`src/rtl/l2_arbiter_pkg.sv`:
```
// Shared types for the L1->L2 arbiter: memory operation encoding, arbiter FSM
// states, port count and a saturating counter helper.
package l2_arbiter_pkg;

  typedef enum logic [1:0] {
    MEM_NOP   = 2'd0,
    MEM_LOAD  = 2'd1,
    MEM_STORE = 2'd2
  } memory_operation_e;

  typedef enum logic [1:0] {
    ARB_IDLE = 2'd0,
    ARB_GNT0 = 2'd1,
    ARB_GNT1 = 2'd2
  } arb_state_e;

  localparam int ARB_NUM_PORTS = 2;

  function automatic logic [31:0] sat_inc32(input logic [31:0] v);
    return (v == 32'hFFFF_FFFF) ? v : v + 32'd1;
  endfunction

endpackage

```
`src/rtl/l2_arb_rr_picker.sv`:
```
// Two-way round-robin pick: a lone requester wins; on a tie the port that was
// not granted last wins. Purely combinational, one-hot (or zero) output.
module l2_arb_rr_picker
  import l2_arbiter_pkg::*;
(
  input  logic [ARB_NUM_PORTS-1:0] req_i,
  input  logic                     last_gnt_i,
  output logic [ARB_NUM_PORTS-1:0] pick_o
);

  always_comb begin
    pick_o = req_i;
    if (req_i == 2'b11) pick_o = last_gnt_i ? 2'b01 : 2'b10;
  end

endmodule

```
`src/rtl/l2_arbiter.sv`:
```
// Round-robin arbiter between icache (port 0) and dcache (port 1) for the single
// L2 port; grant held across bursts, forced hand-off every BURST_WORDS responses.
// Optional perf counters are built when L2_ARB_PERF_EN is defined.
module l2_arbiter
  import l2_arbiter_pkg::*;
#(
  parameter int XLEN        = 32,
  parameter int BURST_WORDS = 8
) (
  input  logic              clk,
  input  logic              reset,
  input  logic [XLEN-1:0]   p0_req_address,
  input  memory_operation_e p0_req_type,
  input  logic              p0_req_valid,
  input  logic [XLEN-1:0]   p0_word_to_store,
  output logic [XLEN-1:0]   p0_fetched_word,
  output logic              p0_fetched_word_valid,
  input  logic [XLEN-1:0]   p1_req_address,
  input  memory_operation_e p1_req_type,
  input  logic              p1_req_valid,
  input  logic [XLEN-1:0]   p1_word_to_store,
  output logic [XLEN-1:0]   p1_fetched_word,
  output logic              p1_fetched_word_valid,
  output logic [XLEN-1:0]   l2_req_address,
  output memory_operation_e l2_req_type,
  output logic              l2_req_valid,
  output logic [XLEN-1:0]   l2_word_to_store,
  input  logic [XLEN-1:0]   l2_fetched_word,
  input  logic              l2_fetched_word_valid
`ifdef L2_ARB_PERF_EN
  ,
  output logic [31:0]       perf_gnt0_cnt,
  output logic [31:0]       perf_gnt1_cnt,
  output logic [31:0]       perf_stall_cnt
`endif
);

  localparam int BW = $clog2(BURST_WORDS + 1);
  localparam logic [BW-1:0] BEAT_LAST = BW'(BURST_WORDS - 1);

  arb_state_e               state_q, state_d;
  logic [BW-1:0]            beat_q, beat_d;
  logic                     last_gnt_q, last_gnt_d;
  logic [ARB_NUM_PORTS-1:0] pick;
  logic                     own_valid, other_valid;

  l2_arb_rr_picker u_picker (
    .req_i      ({p1_req_valid, p0_req_valid}),
    .last_gnt_i (last_gnt_q),
    .pick_o     (pick)
  );

  assign own_valid   = (state_q == ARB_GNT1) ? p1_req_valid : p0_req_valid;
  assign other_valid = (state_q == ARB_GNT1) ? p0_req_valid : p1_req_valid;

  always_ff @(posedge clk or negedge reset) begin
    if (!reset) begin
      state_q    <= ARB_IDLE;
      beat_q     <= '0;
      last_gnt_q <= 1'b1;
    end else begin
      state_q    <= state_d;
      beat_q     <= beat_d;
      last_gnt_q <= last_gnt_d;
    end
  end

  always_comb begin
    state_d    = state_q;
    beat_d     = beat_q;
    last_gnt_d = last_gnt_q;
    case (state_q)
      ARB_IDLE: begin
        beat_d = '0;
        if (pick[0]) begin
          state_d    = ARB_GNT0;
          last_gnt_d = 1'b0;
        end else if (pick[1]) begin
          state_d    = ARB_GNT1;
          last_gnt_d = 1'b1;
        end
      end
      ARB_GNT0, ARB_GNT1: begin
        if (!own_valid) begin
          state_d = ARB_IDLE;
          beat_d  = '0;
        end else if (l2_fetched_word_valid) begin
          // Hand-off only on a response edge so no outstanding request is lost.
          if (beat_q == BEAT_LAST) begin
            beat_d = '0;
            if (other_valid) begin
              state_d    = (state_q == ARB_GNT0) ? ARB_GNT1 : ARB_GNT0;
              last_gnt_d = (state_q == ARB_GNT0);
            end
          end else begin
            beat_d = beat_q + 1'b1;
          end
        end
      end
      default: begin
        state_d = ARB_IDLE;
        beat_d  = '0;
      end
    endcase
  end

  always_comb begin
    l2_req_valid     = 1'b0;
    l2_req_address   = '0;
    l2_req_type      = MEM_NOP;
    l2_word_to_store = '0;
    case (state_q)
      ARB_GNT0: begin
        l2_req_valid     = p0_req_valid;
        l2_req_address   = p0_req_address;
        l2_req_type      = p0_req_type;
        l2_word_to_store = p0_word_to_store;
      end
      ARB_GNT1: begin
        l2_req_valid     = p1_req_valid;
        l2_req_address   = p1_req_address;
        l2_req_type      = p1_req_type;
        l2_word_to_store = p1_word_to_store;
      end
      default: ;
    endcase
  end

  assign p0_fetched_word       = l2_fetched_word;
  assign p1_fetched_word       = l2_fetched_word;
  assign p0_fetched_word_valid = l2_fetched_word_valid & (state_q == ARB_GNT0);
  assign p1_fetched_word_valid = l2_fetched_word_valid & (state_q == ARB_GNT1);

`ifdef L2_ARB_PERF_EN
  logic [31:0] perf_gnt0_q, perf_gnt1_q, perf_stall_q;
  logic        gnt0_entry, gnt1_entry, stall;

  assign gnt0_entry = (state_d == ARB_GNT0) && (state_q != ARB_GNT0);
  assign gnt1_entry = (state_d == ARB_GNT1) && (state_q != ARB_GNT1);
  assign stall      = (p0_req_valid && state_q != ARB_GNT0) ||
                      (p1_req_valid && state_q != ARB_GNT1);

  always_ff @(posedge clk or negedge reset) begin
    if (!reset) begin
      perf_gnt0_q  <= '0;
      perf_gnt1_q  <= '0;
      perf_stall_q <= '0;
    end else begin
      if (gnt0_entry) perf_gnt0_q  <= sat_inc32(perf_gnt0_q);
      if (gnt1_entry) perf_gnt1_q  <= sat_inc32(perf_gnt1_q);
      if (stall)      perf_stall_q <= sat_inc32(perf_stall_q);
    end
  end

  assign perf_gnt0_cnt  = perf_gnt0_q;
  assign perf_gnt1_cnt  = perf_gnt1_q;
  assign perf_stall_cnt = perf_stall_q;
`endif

endmodule
```
`config.mk`:
```
export PLATFORM = asap7
export DESIGN_NAME = l2_arbiter
export DESIGN_NICKNAME = d
export VERILOG_FILES = /design/src/rtl/l2_arbiter_pkg.sv /design/src/rtl/l2_arb_rr_picker.sv /design/src/rtl/l2_arbiter.sv
export SDC_FILE = /design/constraint.sdc
export NUM_CORES = 1
export LEC_CHECK = 0
export ABC_AREA = 1
export BUFFER_PORTS_ARGS = -buffer_cell BUFx4_ASAP7_75t_R
export CELL_PAD_IN_SITES_DETAIL_PLACEMENT = 0
export CELL_PAD_IN_SITES_GLOBAL_PLACEMENT = 1
export CORE_MARGIN = 1
export CORE_UTILIZATION = 20
export CORNER = BC
export DETAILED_ROUTE_END_ITERATION = 6
export PLACE_DENSITY_LB_ADDON = 0.1
export SLEW_MARGIN = 20
export SYNTH_ARGS = -nofsm -noshare
export SYNTH_HDL_FRONTEND = slang
export SYNTH_SLANG_ARGS = --single-unit
```
`constraint.sdc`:
```
# times in ps, capacitances in fF
create_clock -name clk -period 220 [get_ports clk]
set_input_delay 0 -clock clk [delete_from_list [all_inputs] [get_ports clk]]
set_output_delay 0 -clock clk [all_outputs]
set_load 3 [all_outputs]
```
# [Word level (Yosys, flattened, before mapping)]
# Index checks and enable logic that the tools add are counted.
[totals] ramBits=0 regBits=7 n_memories=0 latchBits=0 word_cells=50 romBits=0 input_bits=169 output_inout_bits=133
[classes] div_mod_pow=0 n_shift=0 reduce_logical=5 mul=0 muxes=27 add_sub_neg=1 magnitude_cmp=0 n_eq_ne=12 n_bitwise=2
[op_table] cell="case mux 32 bit (2 select lines)" count=2
[op_table] cell="two-way mux 2 bit" count=9
[op_table] cell="two-way mux 4 bit" count=4
[op_table] cell="inequality test 3 bit (second input constant)" count=4
[op_table] cell="two-way mux 1 bit" count=8
[op_table] cell="inequality test 2 bit (second input constant)" count=4
[op_table] cell="case mux 2 bit (2 select lines)" count=2
[op_table] cell="AND reduction 6 bit" count=1
[op_table] cell="adder 4 x 1 -> 4 bit (second input constant)" count=1
[op_table] cell="equality test 2 bit (second input constant)" count=2
[op_table] cell="equality test 4 x 3 -> 1 bit (second input constant)" count=1
[op_table] cell="case mux 1 bit (2 select lines)" count=2
[op_table] cell="AND reduction 4 bit" count=1
[op_table] cell="bitwise AND 1 bit" count=2
[op_table] cell="equality test 2 x 1 -> 1 bit (second input constant)" count=1
[op_table] cell="logical NOT 2 bit" count=1
[op_table] cell="nonzero test 2 bit" count=1
[op_table] cell="OR reduction 2 bit" count=1

# [Longest topological paths before layout]
# Gate-level depths: netlist (run 1).
[depth] word_depth=7 mapped_depth=8 depth_no_buf=8

# [Cells and area by module]
# From an unflattened synthesis (run 1), not the netlist that was laid out.
[hier_totals] cells_unflattened=219 hier_area_um2=23.415
[by_module_without_submodules] module="l2_arbiter" area_each_um2=23.007 cells_each=214 instances=1 seq_area_each_um2=2.654
[by_module_without_submodules] module="l2_arb_rr_picker" area_each_um2=0.408 cells_each=5 instances=1 seq_area_each_um2=0.000

# [Worst setup path after synthesis (run 1)]
# OpenSTA, ideal clock, no wires.
[synth_path] path_type="register -> register" from="reg state_q[0]" to="reg state_q[0]" n_path_buf=1 setup_slack_ps=55.1 synth_period_minus_slack_ps=164.9 arrival_ps=150.0 setup_ps=14.9 path_stages_with_launch=8 required_time_ps=205.1 path_cell_list="DFFASRHQNx1 > BUFx12f > XOR2x1 > NAND2x1 > INVx2 > OAI21x1 > NOR2x1 > NOR2x2"
[synth_via] elab_chain_len=7 word_cells_on_any_way=17 classes_between="6 x eq/ne; 8 x mux; 3 x reduce/logical"
[synth_lines] element="start: declaration" line_no="l2_arbiter.sv:41" source="arb_state_e state_q, state_d;"
[synth_lines] element="start signal: assignment" line_no="l2_arbiter.sv:62" source="state_q <= state_d;"
[synth_lines] element="equality test 2 x 1 -> 1 bit" line_no="l2_arbiter.sv:72, l2_arbiter.sv:92"
[synth_lines] element="two-way mux 2 bit" line_no="l2_arbiter.sv:92" source="state_d = (state_q == ARB_GNT0) ? ARB_GNT1 : ARB_GNT0;"
[synth_lines] element="two-way mux 2 bit" line_no="l2_arbiter.sv:91" source="if (other_valid) begin"
[synth_lines] element="two-way mux 2 bit" line_no="l2_arbiter.sv:89" source="if (beat_q == BEAT_LAST) begin"
[synth_lines] element="two-way mux 2 bit" line_no="l2_arbiter.sv:87" source="end else if (l2_fetched_word_valid) begin"
[synth_lines] element="two-way mux 2 bit" line_no="l2_arbiter.sv:84" source="if (!own_valid) begin"
[synth_lines] element="case mux 2 bit (2 select lines)" line_no="l2_arbiter.sv:72" source="case (state_q)"
# Parallel ways exist; a longest one is shown, timed or not. The select of a mux whose other input is x is not followed.
# A chain may end at the register's enable or synchronous reset.

# [Worst setup path in the final report (run 1)]
[layout_path] from="reg state_q[0]" to="out l2_req_address[20]"
[layout_via] elab_chain_len=2 word_cells_on_any_way=3 classes_between="2 x eq/ne; 1 x mux"
[layout_lines] element="equality test 2 bit / equality test 2 x 1 -> 1 bit (equally long branches)" line_no="l2_arbiter.sv:112" source="case (state_q)"
[layout_lines] element="case mux 32 bit (2 select lines) (*)" line_no="l2_arbiter.sv:112"
[layout_lines] element="end: declaration" line_no="l2_arbiter.sv:24" source="output logic [XLEN-1:0] l2_req_address,"
# Mark *: on every way between the ends. The rest lies on a longest branch, timed or not.

==> results of run 1 <==
## sequential cells by signal, summed over array words and instances, names as in the netlist
signal / flops
state_q: 2
last_gnt_q: 1
beat_q: 4
## cell type report
cell class,instances,area share (%)
clock buffer,4,0.853
inverter,13,1.61
multi-input combinational,127,34.9
sequential,7,5.97
tap,82,5.38
tie,7,0.689
timing repair buffer,220,50.6
## through the flow
stage	setup WS [ps]	utilization, %	hold WS, ps	total power, W	cells
finish	10.6	35.9	0.0719	0.00156	460
global placement	27.1	34.9	0.0894	0.00149	447
floorplan	55.1	-	-25.8	0.00102	235
CTS	7.63	35.6	0.0894	0.00155	457
detailed placement	26.5	34.9	0.0894	0.00148	447
global route	1.00	35.9	0.105	0.00162	460
## synth_stat cells (all sizes together)
master     count
BUF           81
AO22          66
NAND2         19
NOR2          17
INV           13
AOI21          7
DFFASRHQN      7
OAI21          5
AND2           3
AO21           3
NAND3          2
AND3           1
AOI22          1
OA21           1
OAI22          1
TIEHI          1
XOR2           1
## power by group through the flow
stage	registers, W	clock network (W)	logic, W
floorplan	0.0000821	0	0.000935
global placement	0.0000905	0	0.00140
detailed placement	0.0000906	0	0.00139
CTS	0.0000782	0.0000583	0.00142
global route	0.0000798	0.0000611	0.00148
finish	0.0000784	0.0000575	0.00142
## worst max-delay path, cell delays in order, from the launching register on
cell         delay [ps]
DFFASRHQNx1          40
BUFx4f               24
INVx5                12
NOR2x2               16
BUFx10               26
AO22x1               24
BUFx4                21
## kinds of logic (layout without fill, tap and decap cells)
kind of cell	count (synthesis)	count (layout)	share of synthesized area, %
compound gates	84	84	42.4
xor+xnor	1	1	0.692
buf+inv	94	237	28.0
flops	7	7	10.5
other cells	1	7	0.173
simple gates	42	42	18.2
## worst max-delay path by stage
| stage | startpoint | endpoint | depth (start not counted) |
|---|---|---|---|
| 2_1_floorplan | state_q[0]$_DFFE_PN0P_ | state_q[0]$_DFFE_PN0P_ | 7 |
| 3_3_place_gp | state_q[1]$_DFFE_PN0P_ | state_q[1]$_DFFE_PN0P_ | 7 |
| 3_5_place_dp | state_q[1]$_DFFE_PN0P_ | state_q[1]$_DFFE_PN0P_ | 7 |
| 4_1_cts | state_q[0]$_DFFE_PN0P_ | l2_word_to_store[5] | 5 |
| 5_1_grt | state_q[0]$_DFFE_PN0P_ | l2_req_address[20] | 6 |
| 6_report | state_q[0]$_DFFE_PN0P_ | l2_req_address[20] | 6 |
## routing by layer
metal	track usage (%)	up-vias	share of wire, %
M4	5.55	162	18
M3	10.8	266	34
M5	4.13	47	12
M6	0.988	0	1.3
M7	0	-	0
M1	-	1033	-
M2	14.7	1325	34
## timing repair
| item | in CTS | in global routing |
|---|---|---|
| hold endpoints to repair | 8 | 0 |
| hold buffers | 4 | 0 |
| endpoints found under the setup margin | 66 | 26 |
| setup buffers | 2 | 3 |
| gates resized for setup | 0 | 2 |
| pin swaps | 0 | 1 |
==> results.sh, run 1 <==
export IMPL_yosysTopAreaCell="AO22x1"
export IMPL_die_area_um2=175
export IMPL_max_slew_margin_pct=87.3
export IMPL_layout_common_cells="208 x BUFx4, 66 x AO22x1, 16 x NAND2x1"
export IMPL_ir_worst_vdd_v=0.0112
export IMPL_synthTopCellsByArea="AO22x1 34%, BUFx2 21%, DFFASRHQNx1 10%"
export IMPL_yosysUniqueCellTypes=25
export IMPL_fin_area_um2=44.4
export IMPL_wl_m3_um=369
export IMPL_place_congestion=0.552
export IMPL_powerDensity_mw_per_mm2=35100
export IMPL_switchingPower_w=0.000730
export IMPL_rsz0062_at_grt="no"
export IMPL_cts_sinks=7
export IMPL_first_global_vias=2596
export IMPL_min_from="l2_fetched_word[27]"
export IMPL_grt_overflow=0
export IMPL_pin_count=302
export IMPL_drive_above_1_share_pct=63.8
export IMPL_fin_setup_tns_ps=0
export IMPL_coreArea_um2=124
export IMPL_arrival_ps=209
export IMPL_finalHoldViolCount=0
export IMPL_n_fill_cell=617
export IMPL_numCtsBuffers=3
export IMPL_layout_commonest_cell="BUFx4"
export IMPL_wirelength_m2_um=370
export IMPL_vias=2833
export IMPL_worst_r2r_path_depth=8
export IMPL_timing_fmax_ghz=4.78
export IMPL_grt_total_usage_pct=7.09
export IMPL_seq_area_frac_synth_pct=10.5
export IMPL_endpoint_kind="output pin"
export IMPL_fin_crit_ps=209
export IMPL_p_clk_share_pct=3.7
export IMPL_min_path_cells=0
export IMPL_seqPwrFrac_pct=5.0
export IMPL_cp_required_ps=220
export IMPL_critPathKind="reg2out"
export IMPL_die_w_um=13.2
export IMPL_syn_inst=229
export IMPL_min_to="p1_fetched_word[27]"
export IMPL_ys_ff_latch=7
export IMPL_wl_per_cell_um=2.35
export IMPL_clock_skew_ps=0.980
export IMPL_clk_pin_slew_worst_paths_ps=10
export IMPL_route_detailed_drc=0
export IMPL_io_buffers=205
export IMPL_wirelength_um=1080
export IMPL_cts_tree="built"
export IMPL_multiInputGateArea_um2=15.5
export IMPL_fp_row_count=41
export IMPL_maxCapViolations=0
export IMPL_min_period_over_period_pct=95.2
export IMPL_p_int_w=0.000828
export IMPL_grt_pass1_wl_um=1560
export IMPL_first_iter_violations=42
export IMPL_clock_latency_ps=35
export IMPL_r2r_start="state_q[1]$_DFFE_PN0P_"
export IMPL_m4_length_um=196
export IMPL_status="finished, final reports clean"
export IMPL_dpl_instance_area_um2=43.2
export IMPL_start_kind="register"
export IMPL_hold_class="in2out"
export IMPL_clk_path_buf_depth=2
export IMPL_viasPerCell=6.16
export IMPL_regArea_um2=2.65
export IMPL_combPwrFrac_pct=91.3
export IMPL_syn_area_um2=25.3
export IMPL_yosysWarnings=1
export IMPL_dp_hpwl_um=945
export IMPL_yosysTopAreaCellShare_pct=34.3
export IMPL_worstMarginPinSlew_ps=40.5
export IMPL_p_sw_share_pct=46.9
export IMPL_n_antenna_cell=0
export IMPL_setup_viol=0
export IMPL_die_h_um=13.2
export IMPL_clockRootBuffer="BUFx4"
export IMPL_maxSlewViolCount=0
export IMPL_avgSynthCellArea_um2=0.110
export IMPL_p_leak_nw=25.8
export IMPL_ant_nets=0
export IMPL_fin_nets=548
export IMPL_area_delta_synth_final_pct=75.8
export IMPL_start_util_pct=20.4
export IMPL_grt_max_degree=46
export IMPL_rr_endpoint="state_q[0]$_DFFE_PN0P_"
export IMPL_htreeDepth=1
export IMPL_cp_max_fo=45
export IMPL_dr_pass1_iters=2
export IMPL_r2r_slack_ps=38
(Power assumes the default switching activity.)
==> inputs of run 2 (changes only) <==
- CORE_UTILIZATION: 20 -> 18
- clock period: 220 -> 190 ps (I/O delays scaled with it)
==> run 2 against run 1 <==
  * The run now ends with setup timing unresolved
  * Combinational power rose by 20%
  * Die area rose by 9.4%
  * Clock skew fell by 0.18 ps
  * Critical path depth did not move
  * Wire length rose by 1.7%
  * Sequential share of layout area fell by 0.074 points
  * Non-clock buffer count rose by 1
  * Clock power rose by 14%
  * Final cell count rose by 1.1%
  * Utilization fell by 3.0 points
  * Setup slack got worse by 18 ps
  * Sequential power rose by 16%
==> results.sh, run 2 (synthesis results as in run 1) <==
export IMPL_fin_crit_ps=198
export IMPL_seqPwrFrac_pct=4.9
export IMPL_area_delta_synth_final_pct=78.0
export IMPL_dr_max_layer_used="M6"
export IMPL_die_w_um=13.9
export IMPL_fin_nets=549
export IMPL_reg_top3="beat_q x4, state_q x2, last_gnt_q x1"
export IMPL_p_sw_share_pct=46.3
export IMPL_ir_worst_vdd_v=0.00725
export IMPL_grt_overflow=0
export IMPL_switchingPower_w=0.000859
export IMPL_start_kind="register"
export IMPL_rr_endpoint="state_q[1]$_DFFE_PN0P_"
export IMPL_min_path_cells=0
export IMPL_fin_hold_ws_ps=0.0947
export IMPL_wl_per_cell_um=2.36
export IMPL_worst_r2r_path_depth=8
export IMPL_fin_area_um2=45.0
export IMPL_min_to="p0_fetched_word[31]"
export IMPL_cp_required_ps=190
export IMPL_fin_ws_ps=-7.68
export IMPL_maxSlewViolCount=0
export IMPL_clk_pin_slew_worst_paths_ps=9
export IMPL_p_clk_share_pct=3.5
export IMPL_clock_skew_ps=0.798
export IMPL_clk_path_buf_depth=2
export IMPL_hold_class="in2out"
export IMPL_maxCapViolations=0
export IMPL_combPwrFrac_pct=91.6
export IMPL_first_iter_violations=45
export IMPL_dr_pass1_iters=3
export IMPL_grt_total_usage_pct=6.50
export IMPL_layout_common_cells="208 x BUFx4, 56 x AO22x1, 16 x NAND2x1"
export IMPL_p_leak_nw=26.5
export IMPL_m4_length_um=166
export IMPL_start_util_pct=18.5
export IMPL_dp_hpwl_um=951
export IMPL_die_area_um2=192
export IMPL_place_congestion=0.599
export IMPL_worstMarginPinSlew_ps=57.7
export IMPL_rsz0062_at_grt="yes"
export IMPL_first_global_vias=2668
export IMPL_arrival_ps=198
export IMPL_min_from="l2_fetched_word[31]"
export IMPL_largest_register_ffs=4
export IMPL_pin_count=302
export IMPL_cts_sinks=7
export IMPL_grt_max_degree=52
export IMPL_min_period_over_period_pct=104
export IMPL_setup_viol=34
export IMPL_dpl_instance_area_um2=43.4
export IMPL_grt_pass1_wl_um=1570
export IMPL_n_antenna_cell=0
export IMPL_route_detailed_drc=0
export IMPL_p_int_w=0.000994
export IMPL_top_register="beat_q"
export IMPL_wl_m3_um=395
export IMPL_critPathKind="reg2out"
export IMPL_htreeDepth=1
export IMPL_clock_latency_ps=34
export IMPL_die_h_um=13.9
export IMPL_timing_fmax_ghz=5.06
export IMPL_endpoint_kind="output pin"
export IMPL_r2r_start="state_q[1]$_DFFE_PN0P_"
export IMPL_io_buffers=205
export IMPL_wirelength_um=1100
export IMPL_fp_row_count=43
export IMPL_fin_setup_tns_ps=-178
export IMPL_wirelength_m2_um=377
export IMPL_powerDensity_mw_per_mm2=41200
export IMPL_clockRootBuffer="BUFx4"
export IMPL_drive_above_1_share_pct=66.5
export IMPL_ant_nets=0
export IMPL_violations="setup timing"
export IMPL_coreArea_um2=137
export IMPL_status="complete, but fails checks"
export IMPL_cts_tree="built"
export IMPL_cp_max_fo=51
export IMPL_layout_commonest_cell="BUFx4"
export IMPL_place_ws_ps=18.9
export IMPL_finalHoldViolCount=0
export IMPL_numCtsBuffers=3
export IMPL_viasPerCell=6.02
export IMPL_max_slew_margin_pct=82.0
export IMPL_r2r_slack_ps=7
export IMPL_vias=2799
## run 2: cell count changes in the layout (fill, tap and decap cells not counted)
| cell | previous run | this run |
|---|---|---|
| BUFx3 | 6 | 7 |
| BUFx12f | 0 | 2 |
| BUFx10 | 1 | 0 |
| BUFx4f | 1 | 0 |
| AO22x2 | 0 | 10 |
| AO22x1 | 66 | 56 |
## run 2: what timing repair did
action | 4_1_cts | 5_1_grt
endpoints found under the hold margin | 8 | 0
setup buffers | 5 | 0
endpoints found under the setup margin | 66 | 57
pin swaps | 0 | 5
gates resized for setup | 4 | 12
hold buffers | 4 | 0
gates cloned | 0 | 1
## run 2: metrics by stage
step,utilization [%],total power (W),std cells
6_report,32.9,0.00185,465
5_1_grt,32.9,0.00193,465
4_1_cts,32.7,0.00184,464
3_5_place_dp,31.7,0.00172,451
3_3_place_gp,31.7,0.00174,451
2_1_floorplan,-,0.00118,235
## run 2: power by group through the flow
stage | Clock [W] | Combinational [W] | Sequential [W]
after floorplan | 0 | 0.00108 | 0.0000950
after global placement | 0 | 0.00164 | 0.0000920
after CTS | 0.0000654 | 0.00168 | 0.0000913
after global routing | 0.0000678 | 0.00177 | 0.0000920
final | 0.0000654 | 0.00170 | 0.0000910
after detailed placement | 0 | 0.00163 | 0.0000923
## run 2: critical path, stage by stage (launching register included)
cell	delay, ps
DFFASRHQNx1	42
BUFx6f	18
INVx5	8
NOR2x2	11
BUFx12f	17
AO22x1	27
BUFx4	21
## run 2: worst max-delay path by stage
stage | from | endpoint | slack, ps | depth (start not counted)
floorplan | state_q[0]$_DFFE_PN0P_ | state_q[0]$_DFFE_PN0P_ | 25 | 7
CTS | state_q[0]$_DFFE_PN0P_ | l2_word_to_store[10] | 1 | 6
global route | state_q[0]$_DFFE_PN0P_ | l2_req_address[6] | -8 | 6
finish | state_q[0]$_DFFE_PN0P_ | l2_word_to_store[0] | -8 | 6
global placement | state_q[0]$_DFFE_PN0P_ | last_gnt_q$_DFFE_PN1P_ | 19 | 8
detailed placement | state_q[0]$_DFFE_PN0P_ | last_gnt_q$_DFFE_PN1P_ | 19 | 8
## run 2: final cells by class
class	count	area, um2
clock buffer	4	0.379
fill	688	91.7
inverter	13	0.714
multi-input combinational	127	15.6
sequential	7	2.65
tap	86	2.51
tie	7	0.306
timing repair buffer	221	22.8
## run 2: metal layers
layer	global-route usage, %	vias to the layer above
M7	0	-
M6	1.64	0
M5	4.15	58
M4	3.88	137
M3	10.4	253
M2	13.1	1316
M1	-	1035
==> inputs of run 3 (changes only) <==
==> constraint.sdc (replaced) <==
# times in ps, capacitances in fF
create_clock -name clk -period 190 [get_ports clk]
set_input_delay 28.5 -clock clk [delete_from_list [all_inputs] [get_ports clk]]
set_output_delay 28.5 -clock clk [all_outputs]
set_load 3 [all_outputs]
==> run 3 against run 2 <==
  * Setup slack lost 14 ps
  * First-iteration DRC count shrank 49%
  * Clock power is 2% higher
  * Sequential share of layout area down 0.78 points
  * Final cell count is 5.8% higher
  * The run still ends with setup timing unresolved
  * Highest routed layer unchanged
  * Combinational power up 35%
  * Utilization rose by 5.0 points
  * Maximum frequency fell by 6.5%
  * Register-to-register slack worse by 16 ps
==> results.sh, run 3 (synthesis results as in run 1) <==
export IMPL_status="complete, but fails checks"
export IMPL_violations="setup timing"
export IMPL_dr_pass1_iters=3
export IMPL_worst_path_buf_inv=4
export IMPL_grt_total_usage_pct=7.11
export IMPL_ir_worst_vdd_v=0.00901
export IMPL_arrival_ps=183
export IMPL_viasPerCell=6.03
export IMPL_vias=2967
export IMPL_numCtsBuffers=3
export IMPL_place_ws_ps=3.80
export IMPL_max_slew_margin_pct=87.7
export IMPL_fin_ws_ps=-21.4
export IMPL_worst_r2r_path_depth=10
export IMPL_drive_above_1_share_pct=81.3
export IMPL_grt_use_m3_pct=11.4
export IMPL_p_int_w=0.00142
export IMPL_clock_latency_ps=35
export IMPL_largest_register_ffs=4
export IMPL_dpl_instance_area_um2=44.1
export IMPL_r2r_slack_ps=-8
export IMPL_reg_top3="beat_q x4, state_q x2, last_gnt_q x1"
export IMPL_endpoint_kind="output pin"
export IMPL_start_kind="register"
export IMPL_hold_class="in2async"
export IMPL_cp_top_family="buffers and inverters"
export IMPL_r2r_start="state_q[1]$_DFFE_PN0P_"
export IMPL_cp_required_ps=162
export IMPL_htreeDepth=1
export IMPL_fin_nets=576
export IMPL_p_sw_share_pct=42.2
export IMPL_rsz0062_at_grt="yes"
export IMPL_timing_fmax_ghz=4.73
export IMPL_clockRootBuffer="BUFx4"
export IMPL_finalHoldViolCount=0
export IMPL_worstMarginPinSlew_ps=39.5
export IMPL_maxCapViolations=0
export IMPL_ant_nets=0
export IMPL_crit_chain="BUFx6f, BUFx6f, NOR2x2, BUFx4f, AO22x1, BUFx4"
export IMPL_top_register="beat_q"
export IMPL_crit_path_top_delay_cell="DFFASRHQNx1"
export IMPL_fp_row_count=43
export IMPL_p_clk_share_pct=2.7
export IMPL_io_buffers=205
export IMPL_grt_pass1_wl_um=1690
export IMPL_fin_area_um2=51.8
export IMPL_total_power_w=0.00246
export IMPL_die_h_um=13.9
export IMPL_place_congestion=0.612
export IMPL_setup_viol=70
export IMPL_coreArea_um2=137
export IMPL_combPwrFrac_pct=93.6
export IMPL_die_area_um2=192
export IMPL_switchingPower_w=0.00104
export IMPL_cp_max_fo=8
export IMPL_rr_endpoint="state_q[0]$_DFFE_PN0P_"
export IMPL_slowest_delay_ps=42
export IMPL_clk_pin_slew_worst_paths_ps=10
export IMPL_use_m4_pct=3.61
export IMPL_die_w_um=13.9
export IMPL_min_period_over_period_pct=111
export IMPL_dp_hpwl_um=964
export IMPL_layout_commonest_cell="BUFx4"
export IMPL_postLayoutCoreUtil_pct=37.9
export IMPL_maxSlewViolCount=0
export IMPL_cts_sinks=7
export IMPL_area_delta_synth_final_pct=105
export IMPL_gr_max_usage_layer="M2"
export IMPL_clock_skew_ps=0.933
export IMPL_layout_common_cells="145 x BUFx4, 78 x BUFx6f, 59 x AO22x2"
export IMPL_route_detailed_drc=0
export IMPL_finalNonFillerCells=492
export IMPL_dp_cells=458
export IMPL_grt_use_m2_pct=15.5
export IMPL_grt_overflow=0
export IMPL_first_global_vias=2711
export IMPL_wl_per_cell_um=2.47
export IMPL_p_leak_nw=35.3
export IMPL_n_antenna_cell=0
export IMPL_first_iter_violations=23
export IMPL_cts_tree="built"
export IMPL_cpMostUsedCell="BUFx6f"
export IMPL_crit_end="l2_word_to_store[8]"
export IMPL_grt_max_degree=37
export IMPL_critPathKind="reg2out"
export IMPL_pin_count=302
export IMPL_start_util_pct=18.5
export IMPL_clk_path_buf_depth=2
export IMPL_powerDensity_mw_per_mm2=47500
export IMPL_fin_crit_ps=211
export IMPL_seqPwrFrac_pct=3.7
export IMPL_critical_path_depth=6
export IMPL_wirelength_um=1220
export IMPL_startpoint="state_q[1]$_DFFE_PN0P_"
[run 3: cell types whose count changed in the layout (fill, tap and decap cells not counted), sizes merged]
cell / change
BUF: +25
NOR2: +2
[run 3: worst min-delay path by stage]
stage | startpoint | endpoint | slack [ps] | cells after the start
6_report | reset | beat_q[2]$_DFFE_PN0P_ | 3 | 2
5_1_grt | reset | beat_q[2]$_DFFE_PN0P_ | 3 | 2
4_1_cts | reset | beat_q[2]$_DFFE_PN0P_ | 3 | 2
3_5_place_dp | reset | last_gnt_q$_DFFE_PN1P_ | 33 | 1
3_3_place_gp | reset | last_gnt_q$_DFFE_PN1P_ | 33 | 1
2_1_floorplan | reset | last_gnt_q$_DFFE_PN1P_ | 3 | 0
[run 3: final cells by class]
type	count	area [um2]
fill	682	84.8
timing repair buffer	246	28.5
multi-input combinational	129	16.8
sequential	7	2.65
tap	86	2.51
inverter	13	0.744
clock buffer	4	0.379
tie	7	0.306
[run 3: per-layer routing]
| layer | wire length, um | part of all wire, % | vias to the layer above |
|---|---|---|---|
| M2 | 447 | 37 | 1416 |
| M6 | 26 | 2.1 | 0 |
| M4 | 158 | 13 | 146 |
| M1 | - | - | 1092 |
| M3 | 456 | 37 | 255 |
| M5 | 128 | 11 | 58 |
| M7 | 0 | 0 | - |
[run 3: what timing repair did]
item / CTS / global route
endpoints found under the setup margin: 69 / 72
gates resized for setup: 70 / 155
hold buffers: 1 / 0
setup buffers: 9 / 6
cloned: 7 / 8
endpoints found under the hold margin: 7 / 0
pin swaps: 10 / 41
[run 3: stage by stage]
stage,TNS (ps),hold slack (ps)
after global routing,-1753,2.96
after detailed placement,0,33.5
final,-1173,3.32
after CTS,-1433,3.27
after global placement,0,33.3
after floorplan,0,2.71
[run 3: worst reg2reg max path, stage delays in order (launching register included)]
cell	delay (ps)
DFFASRHQNx1	42
BUFx6f	17
BUFx6f	15
NOR2x2	16
BUFx6f	21
BUFx3	17
OAI21x1	11
NAND2x1	8
OAI21x1	16
NOR2x1	15
NOR2x2	8
[run 3: power by group through the flow]
stage / clock network (W) / registers, W / logic [W]
after floorplan: 0 / 0.0000950 / 0.00108
after global placement: 0 / 0.000101 / 0.00169
after CTS: 0.0000677 / 0.0000916 / 0.00194
after detailed placement: 0 / 0.000100 / 0.00168
final: 0.0000666 / 0.0000913 / 0.00230
after global routing: 0.0000717 / 0.0000928 / 0.00239
